File: src/rtl/mmu_tile_sequencer.sv
// Sequencer for a 3x3 weight-stationary systolic MMU: weight tile load, PE capture,
// activation streaming with a valid-tag pipeline, and re-alignment of skewed column outputs.
module mmu_tile_sequencer #(
  parameter int unsigned DATA_WIDTH = 8,
  parameter int unsigned ACC_WIDTH  = 32,
  parameter int unsigned ARRAY_SIZE = 3
) (
  input  logic                                  clk,
  input  logic                                  rst_n,
  input  logic                                  start,
  input  logic                                  use_signed_in,
  output logic                                  busy,
  output logic                                  done,
  input  logic                                  w_valid,
  output logic                                  w_ready,
  input  logic [ARRAY_SIZE*DATA_WIDTH-1:0]      w_data,
  input  logic                                  a_valid,
  output logic                                  a_ready,
  input  logic [ARRAY_SIZE*DATA_WIDTH-1:0]      a_data,
  input  logic                                  a_last,
  output logic                                  mmu_en_weight_pass,
  output logic [ARRAY_SIZE*ARRAY_SIZE-1:0]      mmu_en_capture,
  output logic                                  mmu_use_signed,
  output logic [ARRAY_SIZE*DATA_WIDTH-1:0]      mmu_row,
  output logic [ARRAY_SIZE*DATA_WIDTH-1:0]      mmu_col,
  input  logic [ARRAY_SIZE*ACC_WIDTH-1:0]       mmu_acc,
  output logic                                  r_valid,
  output logic [ARRAY_SIZE*ACC_WIDTH-1:0]       r_data,
  output logic                                  r_last
);

  localparam int unsigned VW = ARRAY_SIZE * DATA_WIDTH;
  localparam int unsigned RW = ARRAY_SIZE * ACC_WIDTH;

  typedef enum logic [2:0] {
    S_IDLE,
    S_WLOAD,
    S_WPASS0,
    S_WPASS1,
    S_WPASS2,
    S_STREAM,
    S_DRAIN
  } state_t;

  state_t                 state_q, state_d;
  logic [VW-1:0]          wbuf_q [3];
  logic [1:0]             wcnt_q;
  logic                   signed_q;
  logic [VW-1:0]          row_q;
  logic [5:0]             tag_q;
  logic [5:0]             last_q;
  logic [ACC_WIDTH-1:0]   acc0_d1_q, acc0_d2_q, acc1_d1_q;
  logic                   r_valid_q, r_last_q, done_q;
  logic [RW-1:0]          r_data_q;

  logic                   start_hs, w_hs, a_hs;
  logic [RW-1:0]          deskewed;

  assign start_hs = (state_q == S_IDLE)   && start;
  assign w_hs     = (state_q == S_WLOAD)  && w_valid;
  assign a_hs     = (state_q == S_STREAM) && a_valid;

  // acc0 leads acc2 by two cycles and acc1 by one; delay the early columns to line them up.
  assign deskewed = {mmu_acc[2*ACC_WIDTH +: ACC_WIDTH], acc1_d1_q, acc0_d2_q};

  always_comb begin
    state_d            = state_q;
    w_ready            = 1'b0;
    a_ready            = 1'b0;
    mmu_en_weight_pass = 1'b0;
    mmu_en_capture     = '0;
    mmu_col            = '0;
    case (state_q)
      S_IDLE: begin
        if (start) state_d = S_WLOAD;
      end
      S_WLOAD: begin
        w_ready = 1'b1;
        if (w_valid && (wcnt_q == 2'd2)) state_d = S_WPASS0;
      end
      S_WPASS0: begin
        mmu_en_weight_pass = 1'b1;
        mmu_col            = wbuf_q[2];
        state_d            = S_WPASS1;
      end
      S_WPASS1: begin
        mmu_en_weight_pass = 1'b1;
        mmu_col            = wbuf_q[1];
        state_d            = S_WPASS2;
      end
      S_WPASS2: begin
        mmu_en_weight_pass = 1'b1;
        mmu_en_capture     = '1;
        mmu_col            = wbuf_q[0];
        state_d            = S_STREAM;
      end
      S_STREAM: begin
        a_ready = 1'b1;
        if (a_valid && a_last) state_d = S_DRAIN;
      end
      S_DRAIN: begin
        if (tag_q == '0) state_d = S_IDLE;
      end
      default: state_d = S_IDLE;
    endcase
  end

  always_ff @(posedge clk or negedge rst_n) begin
    if (!rst_n) begin
      state_q   <= S_IDLE;
      for (int unsigned i = 0; i < 3; i++) wbuf_q[i] <= '0;
      wcnt_q    <= '0;
      signed_q  <= 1'b0;
      row_q     <= '0;
      tag_q     <= '0;
      last_q    <= '0;
      acc0_d1_q <= '0;
      acc0_d2_q <= '0;
      acc1_d1_q <= '0;
      r_valid_q <= 1'b0;
      r_last_q  <= 1'b0;
      r_data_q  <= '0;
      done_q    <= 1'b0;
    end else begin
      state_q <= state_d;
      if (start_hs) begin
        signed_q <= use_signed_in;
        wcnt_q   <= '0;
      end
      if (w_hs) begin
        wbuf_q[wcnt_q] <= w_data;
        wcnt_q         <= wcnt_q + 2'd1;
      end
      row_q     <= a_hs ? a_data : '0;
      tag_q     <= {tag_q[4:0], a_hs};
      last_q    <= {last_q[4:0], a_hs & a_last};
      acc0_d1_q <= mmu_acc[0 +: ACC_WIDTH];
      acc0_d2_q <= acc0_d1_q;
      acc1_d1_q <= mmu_acc[ACC_WIDTH +: ACC_WIDTH];
      r_valid_q <= tag_q[5];
      r_last_q  <= last_q[5];
      r_data_q  <= tag_q[5] ? deskewed : '0;
      // Registered so done lands one cycle after the final result.
      done_q    <= (state_q == S_DRAIN) && (tag_q == '0);
    end
  end

  assign busy           = (state_q != S_IDLE);
  assign done           = done_q;
  assign mmu_use_signed = signed_q;
  assign mmu_row        = row_q;
  assign r_valid        = r_valid_q;
  assign r_data         = r_data_q;
  assign r_last         = r_last_q;

endmodule

File: config.mk
export PLATFORM = asap7
export DESIGN_NAME = mmu_tile_sequencer
export DESIGN_NICKNAME = d
export VERILOG_FILES = /design/src/rtl/mmu_tile_sequencer.sv
export SDC_FILE = /design/constraint.sdc
export NUM_CORES = 1
export LEC_CHECK = 0
export BUFFER_PORTS_ARGS = -buffer_cell BUFx2_ASAP7_75t_R
export CAP_MARGIN = 20
export CORE_MARGIN = 1
export CORE_UTILIZATION = 35
export CORNER = BC
export CTS_CLUSTER_SIZE = 10
export DETAILED_ROUTE_END_ITERATION = 8
export GPL_TIMING_DRIVEN = 0
export PLACE_DENSITY = 0.65
export SYNTH_ARGS = -nofsm -noshare
export SYNTH_HDL_FRONTEND = slang
export SYNTH_SLANG_ARGS = --single-unit
File: constraint.sdc
# times in ps, capacitances in fF
create_clock -name clk -period 270 [get_ports clk]
set_input_delay 67.5 -clock clk [delete_from_list [all_inputs] [get_ports clk]]
set_output_delay 67.5 -clock clk [all_outputs]
set_load 3 [all_outputs]
File: asap7_excerpts/config.mk
# Some lines of asap7/config.mk
# The design's config.mk overrides what is set with ?=.
export DONT_USE_CELLS          = *x1p*_ASAP7* *xp*_ASAP7*
export DONT_USE_CELLS          += SDF* ICG*
export IO_PLACER_H             ?= M4
export IO_PLACER_V             ?= M5
export PLACE_DENSITY ?= 0.60
export MIN_ROUTING_LAYER       ?= M2
export MIN_CLK_ROUTING_LAYER   ?= M4
export MAX_ROUTING_LAYER       ?= M7
File: asap7_excerpts/tech.lef
# Some lines of asap7/lef/asap7_tech_1x_201209.lef
LAYER M1
  TYPE ROUTING ;
  DIRECTION VERTICAL ;
  PITCH 0.036 ;
  WIDTH 0.018 ;
END M1
LAYER M2
  TYPE ROUTING ;
  DIRECTION HORIZONTAL ;
  WIDTH 0.018 ;
  PITCH 0.045 0.036 ;
END M2
LAYER M3
  TYPE ROUTING ;
  DIRECTION VERTICAL ;
  PITCH 0.036 ;
  WIDTH 0.018 ;
END M3
LAYER M4
  TYPE ROUTING ;
  DIRECTION HORIZONTAL ;
  PITCH 0.048 ;
  WIDTH 0.024 ;
END M4
LAYER M5
  TYPE ROUTING ;
  DIRECTION VERTICAL ;
  PITCH 0.048 ;
  WIDTH 0.024 ;
END M5
LAYER M6
  TYPE ROUTING ;
  DIRECTION HORIZONTAL ;
  PITCH 0.064 ;
  WIDTH 0.032 ;
END M6
LAYER M7
  TYPE ROUTING ;
  DIRECTION VERTICAL ;
  PITCH 0.064 ;
  WIDTH 0.032 ;
  TYPE ROUTING ;
  DIRECTION VERTICAL ;
END M7
# Some lines of asap7/lef/asap7sc7p5t_28_R_1x_220121a.lef
SITE asap7sc7p5t
  CLASS CORE ;
  SIZE 0.054 BY 0.270 ;
END asap7sc7p5t
File: asap7_excerpts/setRC.tcl
# Some lines of asap7/setRC.tcl
# kohm/um and fF/um, for estimates until the routed wires are extracted.
set_layer_rc -layer M2 -resistance 4.62311E-02 -capacitance 1.84542E-01
set_layer_rc -layer M3 -resistance 3.63251E-02 -capacitance 1.53955E-01
set_layer_rc -layer M4 -resistance 2.03083E-02 -capacitance 1.89434E-01
set_layer_rc -layer M5 -resistance 1.93005E-02 -capacitance 1.71593E-01
set_layer_rc -layer M6 -resistance 1.18619E-02 -capacitance 1.76146E-01
set_layer_rc -layer M7 -resistance 1.25311E-02 -capacitance 1.47030E-01
set_wire_rc -signal -resistance 3.23151E-02 -capacitance 1.73323E-01
set_wire_rc -clock -resistance 5.13971E-02 -capacitance 1.44549E-01
File: asap7_excerpts/cells.lib
/* Parts of the Liberty data used for synthesis and timing (excerpt, values as in the source).
   Cells: for some kinds of gate, the type with the most total area after synthesis of the first
   run. Some cells of the worst setup path after layout of the first run are included. Delay tables
   are given for some arcs of that path, cut to the rows and columns near its slews and loads. Of an
   arc's conditions, only those that set its delay on the path are kept. All files have the units
   and conditions of the first. Other cells, attributes and tables are omitted. */
/* asap7/lib/NLDM/asap7sc7p5t_AO_RVT_FF_nldm_211120.lib.gz */
library (asap7sc7p5t_AO_RVT_FF_nldm_211120) {
  delay_model : table_lookup;
  capacitive_load_unit (1,ff);
  leakage_power_unit : "1pW";
  time_unit : "1ps";
  voltage_unit : "1V";
  input_threshold_pct_fall : 50;
  input_threshold_pct_rise : 50;
  nom_temperature : 0;
  nom_voltage : 0.77;
  output_threshold_pct_fall : 50;
  output_threshold_pct_rise : 50;
  slew_lower_threshold_pct_fall : 10;
  slew_lower_threshold_pct_rise : 10;
  slew_upper_threshold_pct_fall : 90;
  slew_upper_threshold_pct_rise : 90;
  operating_conditions (PVT_0P77V_0C) {
    process : 1;
    temperature : 0;
    voltage : 0.77;
  }
  lu_table_template (delay_template_7x7_x1) {
    variable_1 : input_net_transition;
    variable_2 : total_output_net_capacitance;
  }
  cell (AO21x1_ASAP7_75t_R) {
    area : 0.08748;
    pin (Y) {
      direction : output;
      function : "(A1 * A2) + (B)";
      max_capacitance : 46.08;
      timing () {
        related_pin : "B";
        timing_sense : positive_unate;
        timing_type : combinational;
        when : "(!A1 * A2)";
        cell_fall (delay_template_7x7_x1) {
          index_1 ("5, 10");
          index_2 ("0.72, 1.44, 2.88");
          values ( \
            "14.9859, 17.1689, 20.9613", \
            "16.1007, 18.2854, 22.0666" \
          );
        }
      }
    }
    pin (A1) {
      direction : input;
      capacitance : 0.620008;
    }
    pin (A2) {
      direction : input;
      capacitance : 0.634173;
    }
    pin (B) {
      direction : input;
      capacitance : 0.634463;
    }
  }
}
/* asap7/lib/NLDM/asap7sc7p5t_INVBUF_RVT_FF_nldm_220122.lib.gz */
library (asap7sc7p5t_INVBUF_RVT_FF_nldm_211120) {
  lu_table_template (delay_template_7x7_x1) {
    variable_1 : input_net_transition;
    variable_2 : total_output_net_capacitance;
  }
  cell (BUFx3_ASAP7_75t_R) {
    area : 0.08748;
    pin (Y) {
      direction : output;
      function : "A";
      max_capacitance : 92.16;
      timing () {
        related_pin : "A";
        timing_sense : positive_unate;
        timing_type : combinational;
        cell_fall (delay_template_7x7_x1) {
          index_1 ("10, 20, 40");
          index_2 ("1.44, 2.88, 5.76, 11.52");
          values ( \
            "13.7892, 15.4008, 18.1104, 22.91", \
            "16.8735, 18.4813, 21.196, 26.0084", \
            "21.4569, 23.1935, 26.0286, 30.9357" \
          );
        }
      }
    }
    pin (A) {
      direction : input;
      capacitance : 0.693513;
    }
  }
  cell (INVx1_ASAP7_75t_R) {
    area : 0.04374;
    leakage_power () {
      value : 32.6162;
    }
    pin (Y) {
      direction : output;
      function : "!A";
      max_capacitance : 46.08;
    }
    pin (A) {
      direction : input;
      capacitance : 0.683716;
    }
  }
}
/* asap7/lib/NLDM/asap7sc7p5t_OA_RVT_FF_nldm_211120.lib.gz */
library (asap7sc7p5t_OA_RVT_FF_nldm_211120) {
  lu_table_template (delay_template_7x7_x1) {
    variable_1 : input_net_transition;
    variable_2 : total_output_net_capacitance;
  }
  cell (OAI22x1_ASAP7_75t_R) {
    area : 0.1458;
    pin (Y) {
      direction : output;
      function : "(!A1 * !A2) + (!B1 * !B2)";
      max_capacitance : 46.08;
      timing () {
        related_pin : "B2";
        timing_sense : negative_unate;
        timing_type : combinational;
        when : "(A1 * A2 * !B1)";
        cell_rise (delay_template_7x7_x1) {
          index_1 ("5, 10, 20, 40");
          index_2 ("0.72, 1.44");
          values ( \
            "9.09198, 10.9648", \
            "10.5679, 12.4544", \
            "13.3828, 15.5821", \
            "17.3415, 20.1724" \
          );
        }
      }
    }
    pin (A1) {
      direction : input;
      capacitance : 1.19764;
    }
    pin (A2) {
      direction : input;
      capacitance : 1.33519;
    }
    pin (B1) {
      direction : input;
      capacitance : 1.10439;
    }
    pin (B2) {
      direction : input;
      capacitance : 1.24926;
    }
  }
}
/* asap7/lib/NLDM/asap7sc7p5t_SIMPLE_RVT_FF_nldm_211120.lib.gz */
library (asap7sc7p5t_SIMPLE_RVT_FF_nldm_250407) {
  lu_table_template (delay_template_7x7) {
    variable_1 : input_net_transition;
    variable_2 : total_output_net_capacitance;
  }
  cell (AND2x2_ASAP7_75t_R) {
    area : 0.08748;
    pin (Y) {
      direction : output;
      function : "(A * B)";
      max_capacitance : 92.16;
      timing () {
        related_pin : "B";
        timing_sense : positive_unate;
        timing_type : combinational;
        cell_fall (delay_template_7x7) {
          index_1 ("10, 20");
          index_2 ("1.44, 2.88, 5.76");
          values ( \
            "15.5715, 17.8149, 21.6388", \
            "18.7696, 20.9977, 24.8384" \
          );
        }
      }
    }
    pin (A) {
      direction : input;
      capacitance : 0.565527;
    }
    pin (B) {
      direction : input;
      capacitance : 0.577011;
    }
  }
  cell (NOR2x1_ASAP7_75t_R) {
    area : 0.08748;
    cell_leakage_power : 45.8729;
    leakage_power () {
      value : 45.8729;
    }
    pin (Y) {
      direction : output;
      function : "(!A * !B)";
      max_capacitance : 46.08;
    }
    pin (A) {
      direction : input;
      capacitance : 1.08944;
    }
    pin (B) {
      direction : input;
      capacitance : 1.10419;
    }
  }
}
/* asap7/lib/NLDM/asap7sc7p5t_SEQ_RVT_FF_nldm_220123.lib */
library (asap7sc7p5t_SEQ_RVT_FF_nldm_220123) {
  lu_table_template (delay_template_7x7) {
    variable_1 : input_net_transition;
    variable_2 : total_output_net_capacitance;
  }
  cell (DFFASRHQNx1_ASAP7_75t_R) {
    area : 0.37908;
    leakage_power () {
      value : 190.671;
    }
    pin (QN) {
      direction : output;
      function : "IQN";
      max_capacitance : 46.08;
      timing () {
        related_pin : "CLK";
        timing_sense : non_unate;
        timing_type : rising_edge;
        cell_fall (delay_template_7x7) {
          index_1 ("5, 10");
          index_2 ("0.72, 1.44, 2.88");
          values ( \
            "36.5224, 40.4407, 46.7566", \
            "38.0546, 41.9779, 48.2945" \
          );
        }
      }
    }
    pin (CLK) {
      direction : input;
      capacitance : 0.503152;
    }
    pin (D) {
      direction : input;
      capacitance : 0.623429;
    }
    pin (RESETN) {
      direction : input;
      capacitance : 0.802909;
    }
    pin (SETN) {
      direction : input;
      capacitance : 1.16446;
    }
    ff (IQN,IQNN) {
      clear : "!SETN";
      clocked_on : "CLK";
      next_state : "!D";
      preset : "!RESETN";
    }
  }
}
# Use of the excerpt's cells after synthesis of the first run
# synth_cells_by_type
cell	count	area_um2
DFFASRHQNx1	309	117.136
NOR2x1	137	11.985
INVx1	175	7.654
AND2x2	58	5.074
AO21x1	50	4.374
OAI22x1	24	3.499
BUFx3	10	0.875
other types (24)	151	15.542
all cells	914	166.139

# Slew, load and delay along the final worst setup path of the first run
# Loads are pin plus wire capacitance. Wire resistance can move a delay away from a plain table lookup.
# layout_path_start
kind	register to output
launch_clock_arrival_ps	68.2
# layout_arcs
cell	arc	edges	wire_delay_in_ps	input_transition_ps	output_load_fF	arc_delay_ps	out_arrival_ps
DFFASRHQNx1	CLK->QN	rise->fall	0.0	8.2	0.71	37.5	105.7
BUFx3	A->Y	fall->fall	0.0	14.0	4.33	17.7	123.4
BUFx6f	A->Y	fall->fall	0.5	11.3	10.84	17.3	141.2
BUFx12f	A->Y	fall->fall	1.3	14.1	8.09	14.9	157.4
AND2x2	B->Y	fall->fall	2.6	11.6	0.72	15.0	174.9
AO21x1	B->Y	fall->fall	0.1	5.8	1.66	17.8	192.7
OAI22x1	B2->Y	fall->rise	0.3	12.1	0.90	11.6	204.7
BUFx3	A->Y	rise->rise	0.1	18.1	3.43	17.3	222.1
# layout_path_end
t_arrival_ps	222.6
t_required_ps	202.5
path_slack_ps	-20.1

==> out/metrics.cfg, run 1 <==
[final_layout]
areaGrowthSynthToFinish_pct = 37.6
drive_above_1_share = 0.368
seqCellArea_sq_um = 117
final_common_cell = BUFx2
n_antenna_cell = 0
nFillCells = 2179
mostFrequentLayoutCells = BUFx2 (357), DFFASRHQNx1 (309), TIEHIx1 (309)
layout.cells.non_filler = 1815
fin_nets = 1804
multi_input_area_sq_um = 36.2

[global_route]
grt_pass1_vias = 10280
grt_max_degree = 100
grt_pass1_wl_um = 5390
grt_usage = 0.0738
grt-ovfl-total = 0

[setup_path]
path_common_cell = BUFx3
critPathMaxStageDelay_ps = 37
end_kind = primary output
slowest_stage = DFFASRHQNx1
crit_fanout = 10
cp_top_family = buffers and inverters
critPathBufInv = 4
arrival_ps = 223
worst_setup_path_start_kind = flop
required_ps = 203
worstSetupPathType = flop to primary output
crit_chain = BUFx3 -> BUFx6f -> BUFx12f -> AND2x2 -> AO21x1 -> OAI22x1 -> BUFx3

[clocking]
clock-sinks = 309
htreeDepth = 2
cts_buffers = 36
cts_tree = built
clock_tree.buffer_depth = 3
ctsRootBufferMaster = BUFx8
clkLatencyLatePin_ps = 69
clk_pin_slew_ps = 9

[detailed_routing]
antenna_left = 0
via_per_inst = 5.77
drc_errors = 0
wl_um = 3480
dr_wl_m4_um = 454
dr_wl_m3_um = 1630
drt-initial-drc-count = 278
avgRoutedWirePerCell_um = 1.92
wl_m2_um = 1170
first_pass_iters = 4
num_vias = 10479

[synth]
yosys.area_share.xor_xnor = 0
ys_seq_area_frac = 0.705
synthSimpleGateAreaFrac = 0.130
ys_types = 31
yosysWarningCount = 1
synth_comb_area_leader = simple AND/OR/NAND/NOR gates
synth_compound_area_frac = 0.0859
syn_inst = 914
synthAdderAreaFrac = 0
synth_area_sq_um = 166
synth.top_cells.by_area = DFFASRHQNx1 (71%), NOR2x1 (7.2%), INVx1 (4.6%), AO21x2 (3.1%), AND2x2 (3.1%)
yosysTopAreaCell = DFFASRHQNx1
postSynthAreaPerCell_sq_um = 0.182
synth_top_area_frac = 0.705
synth-seq-cells = 309

[power]
powerDensity_mw_per_mm2 = 26300
seqPwrFrac = 0.343
p_sw_w = 0.00192
power.total_w = 0.00602
clkPwrFrac = 0.309
ir_worst_vdd_v = 0.0114
p_leak_nw = 103
p_sw_frac = 0.318
pwr-share-comb = 0.348
internal-power_w = 0.00411

[timing]
max-slew-margin-rel = 0.190
setup_viol = 34
min_period_over_period = 1.07
fmax_mhz = 3450
worst_pin_slew_ps = 259
hold_viol = 0
layout_setup_ws_ps = -20.1
min_period_ps = 290
rsz0062_at_grt = yes
finClkSkew_ps = 7.06
maxSlewViolCount = 0
fin_hold_ws_ps = 8.40

[min_path]
hold_path_class = input pin to flop

[run_status]
status = complete, but fails checks
violations = negative setup slack

[floorplan]
start_util = 0.354
fp.dieArea_sq_um = 566
core_sq_um = 469
die_h_um = 23.8
fp-row-count = 80
io_pins = 312
die_w_um = 23.8

[placement]
hpwl_um = 2450
placed_cells = 1694
gp_congestion = 0.541
pre_cts_ws_ps = -11.4
io_buffers = 309

[job]
maxCapViolations = 0

-- power groups by stage --
stage               Combinational, W  Clock [W]  Sequential (W)
finish                       0.00210    0.00186         0.00207
global route                 0.00219    0.00195         0.00208
CTS                          0.00204    0.00189         0.00206
detailed placement           0.00184          0         0.00209
global placement             0.00182          0         0.00210
floorplan                    0.00141          0         0.00206
-- per-layer routing --
| layer | vias to the layer above | track usage | share of wire |
|---|---|---|---|
| M7 | - | 0 | 0 |
| M6 | 0 | 0 | 0 |
| M4 | 209 | 0.0336 | 0.13 |
| M3 | 696 | 0.144 | 0.47 |
| M5 | 0 | 0.0290 | 0.065 |
| M1 | 3889 | - | - |
| M2 | 5685 | 0.160 | 0.34 |
-- worst reg2reg max path: stages, from the launching register on --
cell and delay [ps]:
DFFASRHQNx1 37, BUFx3 18, BUFx6f 18, BUFx3 18
NOR2x1 9, AND4x1 31, BUFx6f 20, BUFx6f 24
AO21x2 18
-- layout make-up --
| class | count | area share |
|---|---|---|
| Multi-Input combinational cell | 375 | 0.158 |
| Timing Repair inverter | 1 | 0.000446 |
| Timing Repair Buffer | 393 | 0.135 |
| Clock inverter | 2 | 0.00128 |
| Inverter | 176 | 0.0344 |
| Tie cell | 309 | 0.0591 |
| Buffer | 52 | 0.0298 |
| Tap cell | 160 | 0.0204 |
| Sequential cell | 309 | 0.512 |
| Clock buffer | 38 | 0.0490 |
-- flip-flops by register name, indices dropped and copies added, names as in the netlist --
signal and flops:
acc0_d2_q 32, mmu_row 24, last_q 6, r_valid 1, acc0_d1_q 32, state_q 3
wcnt_q 2, r_last 1, done 1, wbuf_q 72, acc1_d1_q 32, tag_q 6
r_data 96, mmu_use_signed 1
-- stage by stage --
stage,TNS [ps],cell area [sq um],util
after detailed placement,-88.1,208,0.443
after global placement,-55112,207,0.441
after floorplan,0,180,-
after CTS,-638,227,0.485
final,-594,229,0.488
after global routing,-878,229,0.488
-- kinds of logic (layout without fill, tap and decap cells) --
kind of cell	Yosys count	after routing
AND/OR/NAND/NOR	241	241
flip-flops	309	309
AO/OA/AOI/OAI	134	134
other	1	309
buffers and inverters	229	662
-- cell usage after synthesis --
cell type,count
OAI22x1,24
OAI21x1,1
DFFASRHQNx1,309
BUFx2,31
AO21x2,50
AND3x1,29
AND5x2,2
BUFx3,10
OR2x2,1
AO211x2,1
OR4x1,1
INVx2,1
NOR2x1,137
BUFx12f,4
INVx1,175
AND2x4,1
OR5x1,1
AO32x1,1
OA21x2,3
TIEHIx1,1
AND2x2,58
NOR3x1,1
AO21x1,50
AND4x1,1
AOI21x1,2
BUFx6f,6
NAND2x1,8
OR3x1,1
BUFx4f,2
AO221x1,1
OA22x2,1
-- worst paths after layout --
kind | start | end | slack (ps) | depth (start not counted)
min in group asynchronous | rst_n | wbuf_q[60] | 9 | 2
worst max register to register | state_q[0] | wbuf_q[4] | 59 | 8
worst max-delay path | state_q[0] | mmu_col[12] | -20 | 7
max in group asynchronous | rst_n | r_data[90] | 98 | 4
worst min register to register | acc0_d1_q[12] | acc0_d2_q[12] | 27 | 1
worst min-delay path | a_data[18] | mmu_row[18] | 8 | 2
-- what timing repair did --
| item | CTS | global route |
|---|---|---|
| pin swaps | 6 | 4 |
| hold buffers | 65 | 0 |
| gates cloned | 2 | 3 |
| setup buffers | 7 | 5 |
| gates resized for setup | 99 | 15 |
| endpoints found under the hold margin | 94 | 0 |
| endpoints found under the setup margin | 35 | 35 |
No activity file was read; power rests on OpenSTA's default activity.
==> run 2: changes to the inputs <==
--- a/config.mk
+++ b/config.mk
@@ -14,6 +14,7 @@
 export DETAILED_ROUTE_END_ITERATION = 8
 export GPL_TIMING_DRIVEN = 0
 export PLACE_DENSITY = 0.65
+export SKIP_CTS_REPAIR_TIMING = 1
 export SYNTH_ARGS = -nofsm -noshare
 export SYNTH_HDL_FRONTEND = slang
 export SYNTH_SLANG_ARGS = --single-unit
==> out/metrics.cfg, run 2 (synthesis gave the netlist of run 1 again) <==
[clocking]
clock-sinks = 309
clkLatencyLatePin_ps = 69
ctsRootBufferMaster = BUFx8
cts_tree = built
htreeDepth = 2
cts_buffers = 36
clk_pin_slew_ps = 9
clock_tree.buffer_depth = 3

[timing]
setup_viol = 34
rsz0062_at_grt = yes
maxSlewViolCount = 0
fmax_mhz = 3380
min_period_ps = 296
layout_setup_ws_ps = -26.0
hold_viol = 0
finClkSkew_ps = 7.12
min_period_over_period = 1.10
tns_ps = -755
max-slew-margin-rel = 0.205
worst_pin_slew_ps = 254

[placement]
hpwl_um = 2450
placed_cells = 1694
gp_congestion = 0.541
io_buffers = 309

[setup_path]
end_kind = primary output
arrival_ps = 229
worst_setup_path_start_kind = flop
r2r-end = wbuf_q[45]
reg2reg_depth = 6
worstReg2RegStart = state_q[1]
crit_fanout = 8
crit_path_end = mmu_en_capture[4]
rrSetupSlack_ps = 73
worstSetupPathType = flop to primary output
startpoint = state_q[0]
required_ps = 203

[detailed_routing]
num_vias = 10480
avgRoutedWirePerCell_um = 1.89
drt-initial-drc-count = 268
antenna_left = 0
wl_um = 3440
first_pass_iters = 4
drc_errors = 0
via_per_inst = 5.78

[final_layout]
drive_above_1_share = 0.367
largest_reg_flops = 96
areaGrowthSynthToFinish_pct = 37.1
nFillCells = 2194
fin_nets = 1802
seqCellArea_sq_um = 117
n_antenna_cell = 0
mostFrequentLayoutCells = BUFx2 (357), DFFASRHQNx1 (309), TIEHIx1 (309)
multi_input_area_sq_um = 36.0
post-route-util = 0.486
final_common_cell = BUFx2
layout.cells.non_filler = 1813

[min_path]
hold_path_class = input pin to flop
min_from = a_data[18]

[floorplan]
start_util = 0.354
io_pins = 312
core_sq_um = 469
die_h_um = 23.8
fp-row-count = 80
die_w_um = 23.8
fp.dieArea_sq_um = 566

[job]
maxCapViolations = 0

[power]
power.total_w = 0.00597
p_leak_nw = 102
ir_worst_vdd_v = 0.0102
powerDensity_mw_per_mm2 = 26200

[global_route]
grt_max_degree = 100
grt-ovfl-total = 0
grt_pass1_vias = 9839
grt_pass1_wl_um = 5230
grt_usage = 0.0720

[run_status]
status = complete, but fails checks
violations = negative setup slack

==> run 2: worst max-delay path, cell delays in order (launching register included) <==
cell and delay, ps:
DFFASRHQNx1 41, BUFx6f 17, INVx6 6, OR3x1 21, BUFx6f 18, BUFx12f 16
INVx8 8, BUFx3 13, BUFx6f 12
==> run 2: routing by layer <==
layer,up-vias,track usage,wire length [um]
M7,-,0,0
M6,0,0,0
M5,0,0.0321,218
M4,208,0.0349,450
M3,702,0.136,1610
M2,5685,0.156,1160
M1,3885,-,-
==> run 2: how the worst min path moves through the flow <==
stage                                to  cells after the start
after floorplan            acc0_d2_q[0]                      1
after global placement     acc0_d2_q[6]                      1
after detailed placement   acc0_d2_q[6]                      1
after CTS                 acc1_d1_q[18]                      1
after global routing      acc1_d1_q[13]                      2
final                       mmu_row[18]                      2
==> run 2: metrics by stage <==
| step | hold WS, ps | area [sq um] | worst slack (ps) |
|---|---|---|---|
| 4_1_cts | -4.70 | 219 | -85.7 |
| 3_5_place_dp | 31.1 | 208 | -11.4 |
| 3_3_place_gp | 30.9 | 207 | -207 |
| 2_1_floorplan | 30.8 | 180 | 11.5 |
| 6_report | 8.68 | 228 | -26.0 |
| 5_1_grt | 5.59 | 228 | -35.9 |
==> run 2: final cells by class <==
| cell class | count | share of cell area |
|---|---|---|
| Tap cell | 160 | 0.0205 |
| Tie cell | 309 | 0.0593 |
| Inverter | 176 | 0.0348 |
| Multi-Input combinational cell | 375 | 0.158 |
| Clock buffer | 38 | 0.0492 |
| Buffer | 52 | 0.0278 |
| Timing Repair Buffer | 391 | 0.134 |
| Clock inverter | 2 | 0.00128 |
| Sequential cell | 309 | 0.514 |
| Timing Repair inverter | 1 | 0.000448 |
==> run 2: power breakdown <==
part	leakage [nW]	total (W)	switching, W	internal [W]
logic	56.2	0.00204	0.000995	0.00104
clock network	11.5	0.00186	0.000689	0.00117
registers	34.2	0.00207	0.000218	0.00185
